<file path="src/rtl/ps2_pkg.sv">
// Shared definitions for the PS/2 device-to-host receiver.
// Used by ps2_rx and ps2_rx_fifo.
package ps2_pkg;

  // Deframer states: wait for start, 8 data bits, parity bit, stop bit.
  typedef enum logic [1:0] {
    IDLE,
    DATA,
    PARITY,
    STOP
  } ps2_state_e;

  // Scancode prefixes: extended key and key release.
  localparam logic [7:0] PS2_PREFIX_EXT = 8'hE0;
  localparam logic [7:0] PS2_PREFIX_REL = 8'hF0;

  // Number of data bits in one frame.
  localparam int unsigned PS2_FRAME_BITS = 8;

endpackage

</file>
<file path="src/rtl/ps2_rx_fifo.sv">
// Small show-ahead FIFO for received PS/2 bytes.
// Pointers carry one extra wrap bit, so full and empty can be told apart
// without a separate counter. A push into a full FIFO is dropped unless a
// pop happens in the same cycle.
module ps2_rx_fifo
  import ps2_pkg::*;
#(
  parameter int unsigned WIDTH     = 8,
  parameter int unsigned FIFO_BITS = 3
) (
  input  logic             clk_sys,
  input  logic             reset_n,
  input  logic             push,
  input  logic [WIDTH-1:0] wdata,
  input  logic             pop_req,
  output logic [WIDTH-1:0] rdata,
  output logic             valid,
  output logic             drop
);

  localparam int unsigned DEPTH = 1 << FIFO_BITS;

  logic [WIDTH-1:0] mem [DEPTH];
  logic [FIFO_BITS:0] wr_ptr;
  logic [FIFO_BITS:0] rd_ptr;
  logic empty;
  logic full;
  logic pop;
  logic wr_en;

  // Derive the status flags and decide whether this cycle's push and pop are accepted.
  always_comb begin
    empty = (wr_ptr == rd_ptr);
    full  = (wr_ptr[FIFO_BITS] != rd_ptr[FIFO_BITS]) &&
            (wr_ptr[FIFO_BITS-1:0] == rd_ptr[FIFO_BITS-1:0]);
    pop   = pop_req & ~empty;
    wr_en = push & (~full | pop);
    drop  = push & full & ~pop;
    valid = ~empty;
    rdata = empty ? '0 : mem[rd_ptr[FIFO_BITS-1:0]];
  end

  // Advance the read and write pointers.
  always_ff @(posedge clk_sys or negedge reset_n) begin
    if (!reset_n) begin
      wr_ptr <= '0;
      rd_ptr <= '0;
    end else begin
      if (wr_en) wr_ptr <= wr_ptr + 1'b1;
      if (pop)   rd_ptr <= rd_ptr + 1'b1;
    end
  end

  // Storage array; it needs no reset because rdata is masked while the FIFO is empty.
  always_ff @(posedge clk_sys) begin
    if (wr_en) mem[wr_ptr[FIFO_BITS-1:0]] <= wdata;
  end

endmodule

</file>
<file path="src/rtl/ps2_rx.sv">
// PS/2 device-to-host receiver: synchronise, glitch-filter, deframe
// (start, 8 data LSB first, odd parity, stop) and queue good bytes.
// Optional scancode event decode: define PS2_RX_KEYEVENT_EN.
module ps2_rx
  import ps2_pkg::*;
#(
  parameter int unsigned FILT      = 4,
  parameter int unsigned TIMEOUT   = 20000,
  parameter int unsigned FIFO_BITS = 3
) (
  input  logic       clk_sys,
  input  logic       reset_n,
  input  logic       ps2_clk,
  input  logic       ps2_data,
  output logic [7:0] rx_data,
  output logic       rx_valid,
  input  logic       rx_ready,
  output logic       err_parity,
  output logic       err_frame,
  output logic       overflow,
  output logic       key_event,
  output logic [7:0] key_code,
  output logic       key_release,
  output logic       key_extended
);

  localparam int unsigned FCW = $clog2(FILT + 1);
  localparam int unsigned TW  = $clog2(TIMEOUT + 1);

  logic clk_meta, clk_sync, data_meta, data_sync;
  logic clk_filt, clk_filt_q, data_filt;
  logic [FCW-1:0] clk_cnt, data_cnt;
  logic fall;

  ps2_state_e state, state_nxt;
  logic [2:0]  bit_cnt, bit_cnt_nxt;
  logic [7:0]  shreg, shreg_nxt;
  logic        par, par_nxt;
  logic        par_err, par_err_nxt;
  logic [TW-1:0] tcnt, tcnt_nxt;
  logic        push, perr, ferr;
  logic        fifo_drop;

  // Two-flop synchronisers; idle level of both lines is high.
  always_ff @(posedge clk_sys or negedge reset_n) begin
    if (!reset_n) begin
      clk_meta  <= 1'b1;
      clk_sync  <= 1'b1;
      data_meta <= 1'b1;
      data_sync <= 1'b1;
    end else begin
      clk_meta  <= ps2_clk;
      clk_sync  <= clk_meta;
      data_meta <= ps2_data;
      data_sync <= data_meta;
    end
  end

  // Clock line filter: level changes after FILT consecutive differing samples.
  always_ff @(posedge clk_sys or negedge reset_n) begin
    if (!reset_n) begin
      clk_filt   <= 1'b1;
      clk_filt_q <= 1'b1;
      clk_cnt    <= '0;
    end else begin
      clk_filt_q <= clk_filt;
      if (clk_sync == clk_filt) begin
        clk_cnt <= '0;
      end else if (clk_cnt == FCW'(FILT - 1)) begin
        clk_filt <= clk_sync;
        clk_cnt  <= '0;
      end else begin
        clk_cnt <= clk_cnt + 1'b1;
      end
    end
  end

  // Data line filter, same rule as the clock line.
  always_ff @(posedge clk_sys or negedge reset_n) begin
    if (!reset_n) begin
      data_filt <= 1'b1;
      data_cnt  <= '0;
    end else begin
      if (data_sync == data_filt) begin
        data_cnt <= '0;
      end else if (data_cnt == FCW'(FILT - 1)) begin
        data_filt <= data_sync;
        data_cnt  <= '0;
      end else begin
        data_cnt <= data_cnt + 1'b1;
      end
    end
  end

  assign fall = clk_filt_q & ~clk_filt;

  // Deframer state and datapath registers.
  always_ff @(posedge clk_sys or negedge reset_n) begin
    if (!reset_n) begin
      state   <= IDLE;
      bit_cnt <= '0;
      shreg   <= '0;
      par     <= 1'b1;
      par_err <= 1'b0;
      tcnt    <= '0;
    end else begin
      state   <= state_nxt;
      bit_cnt <= bit_cnt_nxt;
      shreg   <= shreg_nxt;
      par     <= par_nxt;
      par_err <= par_err_nxt;
      tcnt    <= tcnt_nxt;
    end
  end

  // Next-state logic: advance on each filtered falling edge; abort a frame when the edges stop arriving.
  always_comb begin
    state_nxt   = state;
    bit_cnt_nxt = bit_cnt;
    shreg_nxt   = shreg;
    par_nxt     = par;
    par_err_nxt = par_err;
    tcnt_nxt    = tcnt;
    push        = 1'b0;
    perr        = 1'b0;
    ferr        = 1'b0;
    if (state == IDLE) begin
      tcnt_nxt = '0;
      if (fall && !data_filt) begin
        state_nxt   = DATA;
        bit_cnt_nxt = '0;
        par_nxt     = 1'b1;
      end
    end else if (fall) begin
      tcnt_nxt = '0;
      case (state)
        DATA: begin
          shreg_nxt = {data_filt, shreg[7:1]};
          par_nxt   = par ^ data_filt;
          if (bit_cnt == 3'(PS2_FRAME_BITS - 1)) state_nxt = PARITY;
          else bit_cnt_nxt = bit_cnt + 1'b1;
        end
        PARITY: begin
          par_err_nxt = (data_filt != par);
          state_nxt   = STOP;
        end
        STOP: begin
          if (!data_filt)   ferr = 1'b1;
          else if (par_err) perr = 1'b1;
          else              push = 1'b1;
          state_nxt = IDLE;
        end
        default: state_nxt = IDLE;
      endcase
    end else if (tcnt == TW'(TIMEOUT - 1)) begin
      ferr      = 1'b1;
      state_nxt = IDLE;
      tcnt_nxt  = '0;
    end else begin
      tcnt_nxt = tcnt + 1'b1;
    end
  end

  ps2_rx_fifo #(
    .WIDTH     (8),
    .FIFO_BITS (FIFO_BITS)
  ) u_fifo (
    .clk_sys (clk_sys),
    .reset_n (reset_n),
    .push    (push),
    .wdata   (shreg),
    .pop_req (rx_ready),
    .rdata   (rx_data),
    .valid   (rx_valid),
    .drop    (fifo_drop)
  );

  // Registered status pulses, aligned with the cycle the pushed byte appears.
  always_ff @(posedge clk_sys or negedge reset_n) begin
    if (!reset_n) begin
      err_parity <= 1'b0;
      err_frame  <= 1'b0;
      overflow   <= 1'b0;
    end else begin
      err_parity <= perr;
      err_frame  <= ferr;
      overflow   <= fifo_drop;
    end
  end

`ifdef PS2_RX_KEYEVENT_EN
  logic ext_flag, rel_flag;

  // Prefix tracking and key event generation from every deframed good byte.
  always_ff @(posedge clk_sys or negedge reset_n) begin
    if (!reset_n) begin
      ext_flag     <= 1'b0;
      rel_flag     <= 1'b0;
      key_event    <= 1'b0;
      key_code     <= '0;
      key_release  <= 1'b0;
      key_extended <= 1'b0;
    end else begin
      key_event <= 1'b0;
      if (perr || ferr) begin
        ext_flag <= 1'b0;
        rel_flag <= 1'b0;
      end else if (push) begin
        if (shreg == PS2_PREFIX_EXT) begin
          ext_flag <= 1'b1;
        end else if (shreg == PS2_PREFIX_REL) begin
          rel_flag <= 1'b1;
        end else begin
          key_event    <= 1'b1;
          key_code     <= shreg;
          key_release  <= rel_flag;
          key_extended <= ext_flag;
          ext_flag     <= 1'b0;
          rel_flag     <= 1'b0;
        end
      end
    end
  end
`else
  assign key_event    = 1'b0;
  assign key_code     = '0;
  assign key_release  = 1'b0;
  assign key_extended = 1'b0;
`endif

endmodule
</file>
<file path="config.mk">
export PLATFORM = asap7
export DESIGN_NAME = ps2_rx
export DESIGN_NICKNAME = d
export VERILOG_FILES = /design/src/rtl/ps2_pkg.sv /design/src/rtl/ps2_rx_fifo.sv /design/src/rtl/ps2_rx.sv
export SDC_FILE = /design/constraint.sdc
export NUM_CORES = 1
export LEC_CHECK = 0
export ABC_AREA = 0
export BUFFER_PORTS_ARGS = -buffer_cell BUFx2_ASAP7_75t_R
export CAP_MARGIN = 10
export CORE_MARGIN = 1.5
export CORE_UTILIZATION = 60
export CORNER = WC
export CTS_CLUSTER_SIZE = 40
export DETAILED_ROUTE_END_ITERATION = 7
export PLACE_DENSITY = 0.89
export SLEW_MARGIN = 20
export SYNTH_ARGS = -nofsm -noshare
export SYNTH_HDL_FRONTEND = slang
export SYNTH_HIERARCHICAL = 1
export SYNTH_MINIMUM_KEEP_SIZE = 0
export SYNTH_SLANG_ARGS = --single-unit
</file>
<file path="constraint.sdc">
# times in ps, capacitances in fF
create_clock -name clk_sys -period 856 [get_ports clk_sys]
set_clock_uncertainty 10 [all_clocks]
set_input_delay 42.8 -clock clk_sys [delete_from_list [all_inputs] [get_ports clk_sys]]
set_output_delay 42.8 -clock clk_sys [all_outputs]
set_load 3 [all_outputs]
</file>
==> impl.org, run 1 <==
** Flow run
- Max-capacitance violation count :: 0

** Clocking
- The tree is rooted in a BUFx4_ASAP7_75t_R.
- TritonCTS built the clock tree.
- Number of CTS-inserted buffers :: 17
- Buffer depth of the longest clock path :: 2
- For the worst-skew pair, the clock arrives at the later sink with an insertion delay of 123 ps.
- Clock sinks :: 118
- H-tree level count :: 4
- Clock-pin slew of the registers on the worst-case setup and hold paths :: 22 ps
- In this run the post-CTS setup repair buffer count came out at 0.

** STA
- RSZ-0062 raised after global routing :: no
- Setup total negative slack :: 0 ps
- Setup violations remaining at the end of the flow were counted as 0.
- Relative slew slack :: 30.0%
- Derived from the worst setup path, the maximum achievable clock frequency is 1450 MHz.
- Subtracting the final worst setup slack from the clock period gives 688 ps.
- Number of pins exceeding their max-slew limit in the final report :: 0
- The worst path uses 80.3% of the clock period.
- At the pin with the least slew margin, the transition time is 224 ps.
- After layout, the worst setup slack is 168 ps.
- Final Hold Violating Endpoints :: 0
- Across all hold checks on the routed design, the worst slack comes to 3.80 ps.

** Synth
- After synthesis, the largest area contributor takes up 23.2% of total cell area.
- Top cell type by total area after synthesis :: DFFASRHQNx1_ASAP7_75t_R
- Cells after synthesis :: 653
- Sequential elements use 44.4% of the synthesized area.
- Counting distinct cell types in the post-synthesis netlist gives 38.
- Average size of a mapped cell :: 0.135 um^2
- Top_reg_cell synth :: DFFHQNx1_ASAP7_75t_R
- For this run, the number of Yosys warnings is 33.
- Number of synthesized register bits :: 118
- Fraction of registers with async set/reset :: 45.8%
- The synthesized netlist occupies a cell area of 88.2 um^2.
- After synthesis, the cell types taking the most area are DFFASRHQNx1_ASAP7_75t_R (23%), DFFHQNx1_ASAP7_75t_R (21%), OR3x1_ASAP7_75t_R (8.7%), OA21x2_ASAP7_75t_R (7.5%), NAND2x1_ASAP7_75t_R (5.1%).

** Critical path
- The setup path with the least slack is of type flip-flop to primary output.
- Together, buffers and inverters on the worst path number 2.
- STA puts the critical path data arrival time at 635 ps.
- Required time of the worst setup path :: 803 ps
- Among cell families on the critical path, the largest total delay comes from flip-flops.
- The signal on the critical path passes through INVx1, OA211x2, OR3x1, AND3x1, BUFx2.
- Max stage delay cell, worst path :: DFFASRHQNx1_ASAP7_75t_R
- In this run the worst path has a maximum fanout of 21.
- STA classifies the critical path startpoint as a flip-flop.
- Crit. End Element :: primary output
- Peak per-stage delay on the critical path :: 180 ps

** Die
- Die Ht :: 15.1 um
- Die area :: 229 um^2
- Floorplan die width :: 15.1 um
- Pin placement for this block handled 28 I/O pins.
- Placeable core region :: 144 um^2
- The floorplan has 44 rows.
- Starting utilization of the core area :: 61.4%

** Layout
- Sequential standard cell area :: 39.1 um^2
- The multi-input combinational cells in the finished layout cover a total of 39.1 um^2.
- Highest-count cells in the layout ignoring fill and taps :: INVx1_ASAP7_75t_R (98), OR3x1_ASAP7_75t_R (88), OA21x2_ASAP7_75t_R (65)
- Relative to the synthesized area, the layout overhead comes to 9.04%.
- Most common library cell in the layout ignoring fill and taps :: INVx1_ASAP7_75t_R
- After filler insertion, the fill cell instance count of the layout stands at 687.
- 0 antenna diodes ended up in the layout.
- Cells fill 66.9% of the core in the end.
- The finished cells cover 96.2 um^2.
- Of the cells placed in the final design, the portion with a size suffix greater than 1 is 29.5%.
- Post-layout instance count excluding filler cells :: 816
- The net count of the finished layout is 720.

** Place
- Routability Congestion :: 0.568
- Summing all placed instances gives a cell area of 89.4 um^2.
- Instance count after placement with tap cells included :: 767
- Input and output buffers added on the ports amount to 16.
- Prior to clock tree synthesis, the placed netlist has a worst setup slack of 270 ps.
- Detailed Place HPWL :: 1.05 mm

** Worst hold path
- The min-delay analysis places its worst path in the category input port to asynchronous set/reset pin.

** Power and ir drop
- Summed over all cells, the static leakage comes to 1100 nW.
- After layout, the design draws a total of 0.508 mW.
- The worst-case IR drop observed on VDD is 1.59 mV.
- In this run the power density over the cells is 5280 nW/um^2.

** Route
- Residual DRC count :: 0
- The first TritonRoute pass finished after 4 iterations.
- Avg Vias per Cell :: 7.17
- Wire per inst :: 1.95 um
- Detailed router's first-iteration violation count :: 153
- Number of vias in the routed layout :: 5,851
- For this block, the routed nets add up to 1.59 mm of wire.
- ANT nets after route :: 0

** Global route
- Gr usage total :: 8.49%
- Global-route wire length before repair :: 2.52 mm
- Largest net degree at the start of global routing :: 68
- Grt ovf :: 0
- Via count of the first global-routing pass :: 5,322

** Outcome
- The run finished with clean final reports.
## synth_stat cells (2+ instances only)
library cell             number
AND2x2_ASAP7_75t_R            9
AND3x1_ASAP7_75t_R           26
AND4x1_ASAP7_75t_R            9
AND4x2_ASAP7_75t_R            3
AND5x1_ASAP7_75t_R            2
AO21x1_ASAP7_75t_R            5
AO21x2_ASAP7_75t_R            8
AOI21x1_ASAP7_75t_R           6
BUFx12f_ASAP7_75t_R           5
BUFx2_ASAP7_75t_R            38
BUFx3_ASAP7_75t_R             2
BUFx6f_ASAP7_75t_R            7
DFFASRHQNx1_ASAP7_75t_R      54
DFFHQNx1_ASAP7_75t_R         64
INVx1_ASAP7_75t_R            98
NAND2x1_ASAP7_75t_R          51
NAND3x1_ASAP7_75t_R           2
NOR2x1_ASAP7_75t_R            6
NOR2x2_ASAP7_75t_R            7
OA211x2_ASAP7_75t_R          35
OA21x2_ASAP7_75t_R           65
OAI21x1_ASAP7_75t_R          10
OR2x2_ASAP7_75t_R             2
OR3x1_ASAP7_75t_R            88
OR4x1_ASAP7_75t_R            12
OR5x1_ASAP7_75t_R             7
TIEHIx1_ASAP7_75t_R           2
XNOR2x1_ASAP7_75t_R           5
XNOR2x2_ASAP7_75t_R           4
XOR2x2_ASAP7_75t_R           13
## repair_timing
action	CTS	global route
hold buffers	15	0
hold endpoints to repair	60	0
endpoints found under the setup margin	0	0
## metal layers
metal / global-route usage (%) / routed length [um] / up-vias
M4: 2.31 / 156 / 36
M2: 17.8 / 530 / 3168
M3: 18.6 / 870 / 417
M6: 0 / 1 / 0
M1: - / - / 2228
M7: 0 / 0 / -
M5: 2.25 / 30 / 2
## report_power, final
part	switching (mW)	internal, mW
Sequential	0.0262	0.146
Combinational	0.101	0.0880
Clock	0.0519	0.0931
Total	0.179	0.327
## worst paths after layout
check / startpoint / endpoint / slack [ps] / cells after the start
worst max-delay path: u_fifo/rd_ptr[1] / rx_data[1] / 168 / 5
worst min-delay path: reset_n / tcnt[7] / 4 / 5
worst max register to register: u_fifo/rd_ptr[1] / u_fifo/mem[6][6] / 247 / 5
worst min register to register: clk_meta / clk_sync / 55 / 1
max in group asynchronous: reset_n / data_filt / 760 / 5
min in group clk_sys: rx_ready / u_fifo/rd_ptr[0] / 10 / 4
## cells by family after synthesis
kind of cell    share of synthesized area, %
simple gates                            24.1
flops                                   44.4
buf+inv                                 11.1
xor+xnor                                4.28
other cells                            0.149
compound gates                          16.0
## area by class of cell
type | count | share of cell area, %
Multi-Input combinational cell | 380 | 40.7
Sequential cell | 118 | 40.7
Clock buffer | 27 | 5.14
Inverter | 98 | 4.46
Timing Repair Buffer | 35 | 2.99
Tie cell | 65 | 2.96
Tap cell | 88 | 2.67
Clock inverter | 5 | 0.409
## state kept, by name, summed over array words and instances, names as in the netlist, 2 cells and up
register / cells
data_cnt: 3
bit_cnt: 3
clk_cnt: 3
tcnt: 15
state: 2
u_fifo/mem: 64
u_fifo/rd_ptr: 4
u_fifo/wr_ptr: 4
shreg: 8
## worst register-to-register path, stage delays in order, from the launching register on
cell,delay [ps]
DFFASRHQNx1_ASAP7_75t_R,180
XNOR2x1_ASAP7_75t_R,73
AND5x2_ASAP7_75t_R,141
BUFx6f_ASAP7_75t_R,82
NOR2x2_ASAP7_75t_R,65
OA21x2_ASAP7_75t_R,49
No activity file was read; power rests on OpenSTA's default activity.
==> inputs of run 2 (changes only) <==
--- a/config.mk
+++ b/config.mk
@@ -5,7 +5,7 @@
 export SDC_FILE = /design/constraint.sdc
 export NUM_CORES = 1
 export LEC_CHECK = 0
-export ABC_AREA = 0
+export ABC_AREA = 1
 export BUFFER_PORTS_ARGS = -buffer_cell BUFx2_ASAP7_75t_R
 export CAP_MARGIN = 10
 export CORE_MARGIN = 1.5
==> constraint.sdc (replaced) <==
# times in ps, capacitances in fF
create_clock -name clk_sys -period 660 [get_ports clk_sys]
set_clock_uncertainty 10 [all_clocks]
set_input_delay 33 -clock clk_sys [delete_from_list [all_inputs] [get_ports clk_sys]]
set_output_delay 33 -clock clk_sys [all_outputs]
set_load 3 [all_outputs]
==> run 2 against run 1 <==
Hold slack gained 2.4 ps; via count grew 12%; sequential share of layout area fell by 5.9 points; global-route usage increased by 0.31 points; area after synthesis up 16%; first-iteration DRC count rose by 17%; total power rose by 23%; highest routed layer is now M5; worst setup slack got worse by 150 ps; final cell count increased by 18%; clock power rose by 25%; critical path depth rose by 2; largest cell class unchanged.
==> impl.org, run 2 <==
** Critical path
- Data on the critical path is required at its endpoint by 617 ps.
- Counting stages on the worst path, the most repeated cell is BUFx2_ASAP7_75t_R.
- Among all stages on the critical path, the largest delay is contributed by DFFASRHQNx1_ASAP7_75t_R.
- Number of buffers and inverters on the critical path :: 4
- For the worst setup path, the data arrival time is 595 ps.
- The worst setup path is captured at a primary output.
- Critical-path maximum fanout :: 22
- Cell family with the largest share of critical-path delay :: buffers and inverters
- Type of the worst setup path :: flip-flop to primary output
- The worst setup path is launched from a flip-flop.
- On the worst path, the slowest cell contributes a delay of 121 ps.
- Walking the worst path, the cells encountered are BUFx2, INVx1, BUFx6f, OR3x1, AND3x1, AOI221x1, BUFx2.

** STA
- The final number of hold-violating endpoints came to 0.
- Setup violations remaining at the end of the flow were counted as 0.
- Across all hold checks on the routed design, the worst slack comes to 6.17 ps.
- Headroom to the max-slew limit came out at 24.5%.
- Setup repair after global routing left no endpoint under its margin.
- The worst path in the final design needs a cycle of 638 ps, including I/O delays and setup.
- Setup total negative slack :: 0 ps
- Number of pins exceeding their max-slew limit in the final report :: 0
- Highest attainable clock frequency :: 1570 MHz
- Actual slew at the worst max-slew pin :: 241 ps
- In the finished design, the share of the clock period the worst path needs comes to 96.7%.
- Final setup margin :: 21.9 ps

** Synth
- Area share of fa/ha/maj cells after synthesis :: 0%
- Cell types occupying the most area after synthesis :: DFFASRHQNx1_ASAP7_75t_R (20%), DFFHQNx1_ASAP7_75t_R (18%), NAND3x1_ASAP7_75t_R (11%), NAND2x1_ASAP7_75t_R (10%), OAI21x1_ASAP7_75t_R (9.0%)
- After synthesis, the netlist uses 34 different library cells.
- By area, the combinational part of the netlist is dominated by simple AND/OR/NAND/NOR gates.
- Top_reg_cell synth :: DFFHQNx1_ASAP7_75t_R
- During synthesis, Yosys emitted a total of 33 warnings.
- Average size of a mapped cell :: 0.131 um^2
- The biggest area contributor in the post-synthesis netlist is DFFASRHQNx1_ASAP7_75t_R.
- Summing the sequential cell areas from Yosys gives 38.2% of the chip area.
- In the synthesized netlist, the number of instances is 782.
- Cell area after technology mapping :: 103 um^2
- Sorting the synthesized cells by how often they occur yields INVx1_ASAP7_75t_R (123), NAND2x1_ASAP7_75t_R (122), OAI21x1_ASAP7_75t_R (79).
- Number of synthesized register bits :: 118
- Fraction of registers with async set/reset :: 45.8%
- The top cell type by area accounts for 20.0% of the synthesized area.
- Summing the areas of all compound-gate instances in the mapped netlist gives 16.1% of the synthesized area.
- Top-count cell post-synth :: INVx1_ASAP7_75t_R
- Of the total synthesized cell area, the portion taken by AND, OR, NAND and NOR gates is 32.7%.
- XOR/XNOR share of the synthesized area :: 2.84%

** Power and ir drop
- Combinational logic is responsible for 39.0% of the overall power.
- Peak supply drop :: 2.41 mV
- Leakage power figure :: 1130 nW
- Total Power :: 0.623 mW
- Cell internal power was estimated by the tool at 0.379 mW.
- Net switching power of the design :: 0.244 mW
- The clock network accounts for 29.0% of the total power.
- Power density of the placed cells :: 5540 nW/um^2
- The share of total power dissipated in sequential elements is 32.0%.
- Of the total power, the share spent switching nets is 39.1%.

** Clocking
- Number of CTS-inserted buffers :: 17
- Buffer depth of the longest clock path :: 2
- Counting every sink on the clock net gives 118.
- Post-CTS setup buffer count :: 0
- H-tree level count :: 4
- Insertion delay of the later-clocked pin in the worst-skew pair :: 121 ps
- TritonCTS built the clock tree.
- Root buffer selected by CTS :: BUFx4_ASAP7_75t_R
- Clock-pin slew was measured on the worst setup and hold paths at 21 ps.

** Die
- The total area inside the core boundary comes to 165 um^2.
- Floorplan die width :: 16.1 um
- Starting utilization of the core area :: 62.1%
- The floorplan has 47 rows.
- The die is 16.1 um tall.
- Die area :: 258 um^2
- 28 I/O pins were placed.

** Place
- Routability Congestion :: 0.568
- Post-placement setup slack :: 113 ps
- Total of buffers placed on input and output ports :: 16
- The wire-length estimate of the detail-placed layout is 1.23 mm.

** Route
- ANT nets after route :: 0
- Using the TritonRoute via totals, the vias-per-cell ratio works out to 6.76.
- Residual DRC count :: 0
- Number of vias in the routed layout :: 6,533
- Wire per inst :: 1.89 um
- The detailed router finished its first iteration with 179 violations.
- Routed WL :: 1.83 mm
- Before antenna repair, the detailed router went through 4 iterations.

** Layout
- Largest register FFs :: 64
- After filler insertion, the fill cell instance count of the layout stands at 771.
- Post-Route Utilization :: 68.2%
- After the last flow step, the layout net total stands at 864.
- Area grow syn2layout :: 9.81%
- The post-route netlist has 15.6% of its cells at a drive strength greater than 1.
- Highest-count cells in the layout ignoring fill and taps :: INVx1_ASAP7_75t_R (122), NAND2x1_ASAP7_75t_R (122), OAI21x1_ASAP7_75t_R (79)
- Antenna diode instance count :: 0

** Global route
- Across every metal layer, demand over resource in global routing totals 8.80%.
- Via count of the first global-routing pass :: 6,120
- The total overflow left after global routing is 0.
- The first global-routing pass estimated 2.99 mm of wire.
- Largest net degree at the start of global routing :: 55

** Worst hold path
- Worst min-delay path class :: input port to flip-flop

** Flow run
- Max-capacitance violation count :: 0

** Outcome
- Result of the run :: completed
[run 2: power groups by stage]
stage          clock [mW]  sequential [mW]  combinational [mW]
6_report            0.181            0.200               0.243
5_1_grt             0.188            0.201               0.253
4_1_cts             0.182            0.199               0.242
3_5_place_dp            0            0.203               0.239
3_3_place_gp            0            0.203               0.233
2_1_floorplan           0            0.195               0.210
[run 2: what timing repair did]
item | 4_1_cts | 5_1_grt
endpoints found under the hold margin | 46 | 0
endpoints found under the setup margin | 0 | 8
hold buffers | 16 | 0
[run 2: kinds of logic (layout without fill, tap and decap cells)]
kind of cell | after synthesis | after routing
compound gates | 149 | 149
xor+xnor | 18 | 18
buf+inv | 182 | 210
flops | 118 | 118
other cells | 3 | 65
simple gates | 312 | 312
[run 2: path summary, 6_finish.rpt]
| path | cells past startpoint | to | slack, ps | start |
|---|---|---|---|---|
| worst min-delay path | 5 | u_fifo/rd_ptr[0] | 6 | rx_ready |
| max in group asynchronous | 6 | clk_filt | 522 | reset_n |
| min in group asynchronous | 5 | bit_cnt[0] | 8 | reset_n |
| worst min register to register | 1 | data_sync | 55 | data_meta |
| worst max register to register | 8 | u_fifo/mem[1][3] | 96 | u_fifo/rd_ptr[1] |
| worst max-delay path | 7 | rx_data[3] | 22 | u_fifo/rd_ptr[0] |
[run 2: stage by stage]
| step | cells | area, um^2 |
|---|---|---|
| detailed placement | 918 | 106 |
| global route | 966 | 113 |
| floorplan | 844 | 105 |
| finish | 966 | 113 |
| CTS | 966 | 113 |
| global placement | 915 | 106 |
[run 2: worst min-delay path, stage by stage]
cell                 delay (ps)
BUFx2_ASAP7_75t_R            19
BUFx2_ASAP7_75t_R            27
INVx1_ASAP7_75t_R            13
AOI21x1_ASAP7_75t_R          23
XOR2x2_ASAP7_75t_R           45
[run 2: routing by layer]
layer | vias up | routed length (um) | GRT usage, %
M5 | 0 | 37 | 1.94
M4 | 44 | 172 | 2.57
M3 | 356 | 955 | 18.3
M7 | - | 0 | 0
M2 | 3579 | 660 | 19.9
M1 | 2554 | - | -
M6 | 0 | 0 | 0
[run 2: area by class of cell]
| type | count | area [um^2] | area share, % |
|---|---|---|---|
| Tie cell | 65 | 2.84 | 2.53 |
| Tap cell | 94 | 2.74 | 2.43 |
| Timing Repair Buffer | 51 | 4.11 | 3.65 |
| Clock buffer | 26 | 4.62 | 4.11 |
| Multi-Input combinational cell | 479 | 53.0 | 47.1 |
| Clock inverter | 6 | 0.452 | 0.401 |
| Inverter | 127 | 5.69 | 5.05 |
| Sequential cell | 118 | 39.1 | 34.8 |
==> inputs of run 3 (changes only) <==
--- a/config.mk
+++ b/config.mk
@@ -5,7 +5,6 @@
 export SDC_FILE = /design/constraint.sdc
 export NUM_CORES = 1
 export LEC_CHECK = 0
-export ABC_AREA = 1
 export BUFFER_PORTS_ARGS = -buffer_cell BUFx2_ASAP7_75t_R
 export CAP_MARGIN = 10
 export CORE_MARGIN = 1.5
==> run 3 against run 2 <==
Hold slack lost 2.2 ps; core utilization is 1.0 points lower; first-iteration DRC count is 5.6% lower; combinational power increased by 5%; critical endpoint is now rx_data[4]; highest routed layer unchanged.
==> impl.org, run 3 (synthesis gave the netlist of run 1 again) <==
** Outcome
- Result of the run :: completed

** Power and ir drop
- Per report_power, the sequential group accounts for 32.8% of the total.
- In this run the power density over the cells is 6800 nW/um^2.
- The clock network burns 28.2% of the power.
- VDD sags by at most 2.18 mV.
- Combinational Power Share :: 39.0%
- Net switching is 35.3% of the power.
- Internal power comes to 0.424 mW.
- Summed over all cells, the static leakage comes to 1110 nW.
- Net switching power of the design :: 0.232 mW

** Clocking
- Root buffer selected by CTS :: BUFx4_ASAP7_75t_R
- Clock latency on the worst-skew pair, taken at its later pin, is 123 ps.
- For this design, the sink count on the clock tree is 118.
- TritonCTS built the clock tree.
- The H-tree was split into 4 levels.
- Clock-pin slew was measured on the worst setup and hold paths at 22 ps.
- Number of gates given a new drive strength after cts :: 0
- Buffer depth of the longest clock path :: 2
- Clock tree synthesis inserted a total of 17 buffers.

** STA
- Highest attainable clock frequency :: 1620 MHz
- The worst pin sits at a relative slew slack of 28.9%.
- In the post-route analysis, the smallest setup slack over all paths is 41.5 ps.
- The final number of hold-violating endpoints came to 0.
- The max-slew violation count is 0.
- Summed over all failing endpoints, the final setup total negative slack is 0 ps.
- The smallest clock period supported by the final layout is computed as 618 ps.
- Setup-failing EPs final :: 0
- Actual slew at the worst max-slew pin :: 227 ps
- Worst hold margin :: 3.96 ps
- Setup repair after global routing left no endpoint under its margin.
- The worst path uses 93.7% of the clock period.

** Route
- Total iterations of the first detailed-routing run :: 4
- Summed over all layers, the routed wires come to 1.57 mm.
- Dividing the detail-routed via count by the number of cells gives 7.02.
- Wire per inst :: 1.90 um
- The detail route stage leaves a number of antenna-violating nets equal to 0.
- For this block, the via count after detailed routing is 5,775.
- Detailed router's first-iteration violation count :: 169
- After detailed routing, the number of remaining DRC violations is 0.

** Critical path
- Required time of the worst setup path :: 617 ps
- Crit. End Element :: primary output
- The worst setup path is launched from a flip-flop.
- Along the worst path, the maximum fanout reaches 66.
- By startpoint and endpoint, the worst setup path is classified as flip-flop to primary output.
- Arrival time at the worst endpoint :: 575 ps

** Place
- Instance count after placement with tap cells included :: 773
- Routability-driven placement finished with a final weighted congestion of 0.572.
- Summed over all nets, the half-perimeter wirelength after detailed placement is 1.08 mm.
- OpenSTA, run right after detailed placement, puts the worst setup slack at 109 ps.
- Total of buffers placed on input and output ports :: 16

** Die
- 28 I/O pins were placed.
- Starting utilization of the core area :: 61.4%
- Die Ht :: 15.1 um
- Die area :: 229 um^2
- The die is 15.1 um wide.
- The core region is 144 um^2.
- After floorplanning, the core was divided into 44 placement rows.

** Layout
- The library cell used most frequently in the layout, excluding fill and tap cells, is INVx1_ASAP7_75t_R.
- Area grow syn2layout :: 9.39%
- Highest-count cells in the layout ignoring fill and taps :: INVx1_ASAP7_75t_R (98), OR3x1_ASAP7_75t_R (88), OA21x2_ASAP7_75t_R (65)
- After the flow finishes, the layout carries non-filler instances totaling 823.
- Fraction of final layout cells with drive strength greater than 1 :: 30.2%
- Post-Route Utilization :: 67.1%
- Largest register FFs :: 64
- Nets :: 727
- 0 antenna diodes ended up in the layout.

** Global route
- Gr usage total :: 8.53%
- M2 usage :: 18.5%
- The first global-routing pass estimated 2.55 mm of wire.
- Fraction of M4 tracks used by global routing :: 2.50%
- Grt ovf :: 0
- M3 Track Usage GR :: 18.1%
- Most used routing layer :: M2
- The via count of the first global-routing pass was 5,330.
- Largest net degree at the start of global routing :: 67

** Flow run
- Across the run, the number of max-cap violations was 0.

** Worst hold path
- Worst min-delay path class :: input port to flip-flop
[run 3: changes by cell type in the layout (fill, tap and decap cells not counted), moves of 45 or more]
cell / delta
OA21x2_ASAP7_75t_R: +60
OR3x1_ASAP7_75t_R: +68
NAND2x1_ASAP7_75t_R: -71
AO21x1_ASAP7_75t_R: -45
NAND3x1_ASAP7_75t_R: -66
OAI21x1_ASAP7_75t_R: -69
[run 3: worst max-delay path, cell delays in order, from the launching register on]
cell,delay [ps]
DFFASRHQNx1_ASAP7_75t_R,108
BUFx5_ASAP7_75t_R,103
NAND2x1_ASAP7_75t_R,26
OA211x2_ASAP7_75t_R,67
OR3x1_ASAP7_75t_R,47
AND3x1_ASAP7_75t_R,30
BUFx2_ASAP7_75t_R,39
[run 3: per-stage QoR]
step	area (um^2)	power, mW
2_1_floorplan	90.9	0.440
3_3_place_gp	89.9	0.464
3_5_place_dp	89.9	0.469
4_1_cts	96.2	0.653
5_1_grt	96.5	0.677
6_report	96.5	0.657
[run 3: metal layers]
metal  wire length (um)  up-vias  share of wire (%)
M5                   30        0                1.9
M4                  132       34                8.4
M2                  575     3171                 37
M1                    -     2244                  -
M7                    0        -                  0
M3                  826      326                 53
M6                    0        0                  0
[run 3: cell type report]
| cell class | instances | area (um^2) |
|---|---|---|
| Tie cell | 65 | 2.84 |
| Fill cell | 709 | 47.2 |
| Sequential cell | 118 | 39.1 |
| Clock inverter | 6 | 0.467 |
| Tap cell | 88 | 2.57 |
| Timing Repair Buffer | 42 | 3.31 |
| Clock buffer | 26 | 4.74 |
| Inverter | 98 | 4.29 |
| Multi-Input combinational cell | 380 | 39.1 |
[run 3: worst paths after layout]
kind,start,end,slack [ps],cells past startpoint
worst max-delay path,u_fifo/rd_ptr[0],rx_data[4],42,6
worst min-delay path,ps2_clk,clk_meta,4,5
worst max register to register,state[1],u_fifo/wr_ptr[3],95,6
worst min register to register,data_meta,data_sync,58,1
max in group asynchronous,reset_n,par,485,5
min in group asynchronous,reset_n,tcnt[5],15,5
[run 3: power groups by stage]
stage                     Sequential, mW  Clock (mW)  Combinational (mW)
after global placement             0.219           0               0.245
after global routing               0.218       0.192               0.267
final                              0.216       0.185               0.256
after floorplan                    0.214           0               0.227
after CTS                          0.216       0.186               0.252
after detailed placement           0.220           0               0.249
[run 3: timing repair]
action                                 4_1_cts  5_1_grt
hold buffers                                16        0
endpoints found under the hold margin       37        0
setup buffers                                0        0
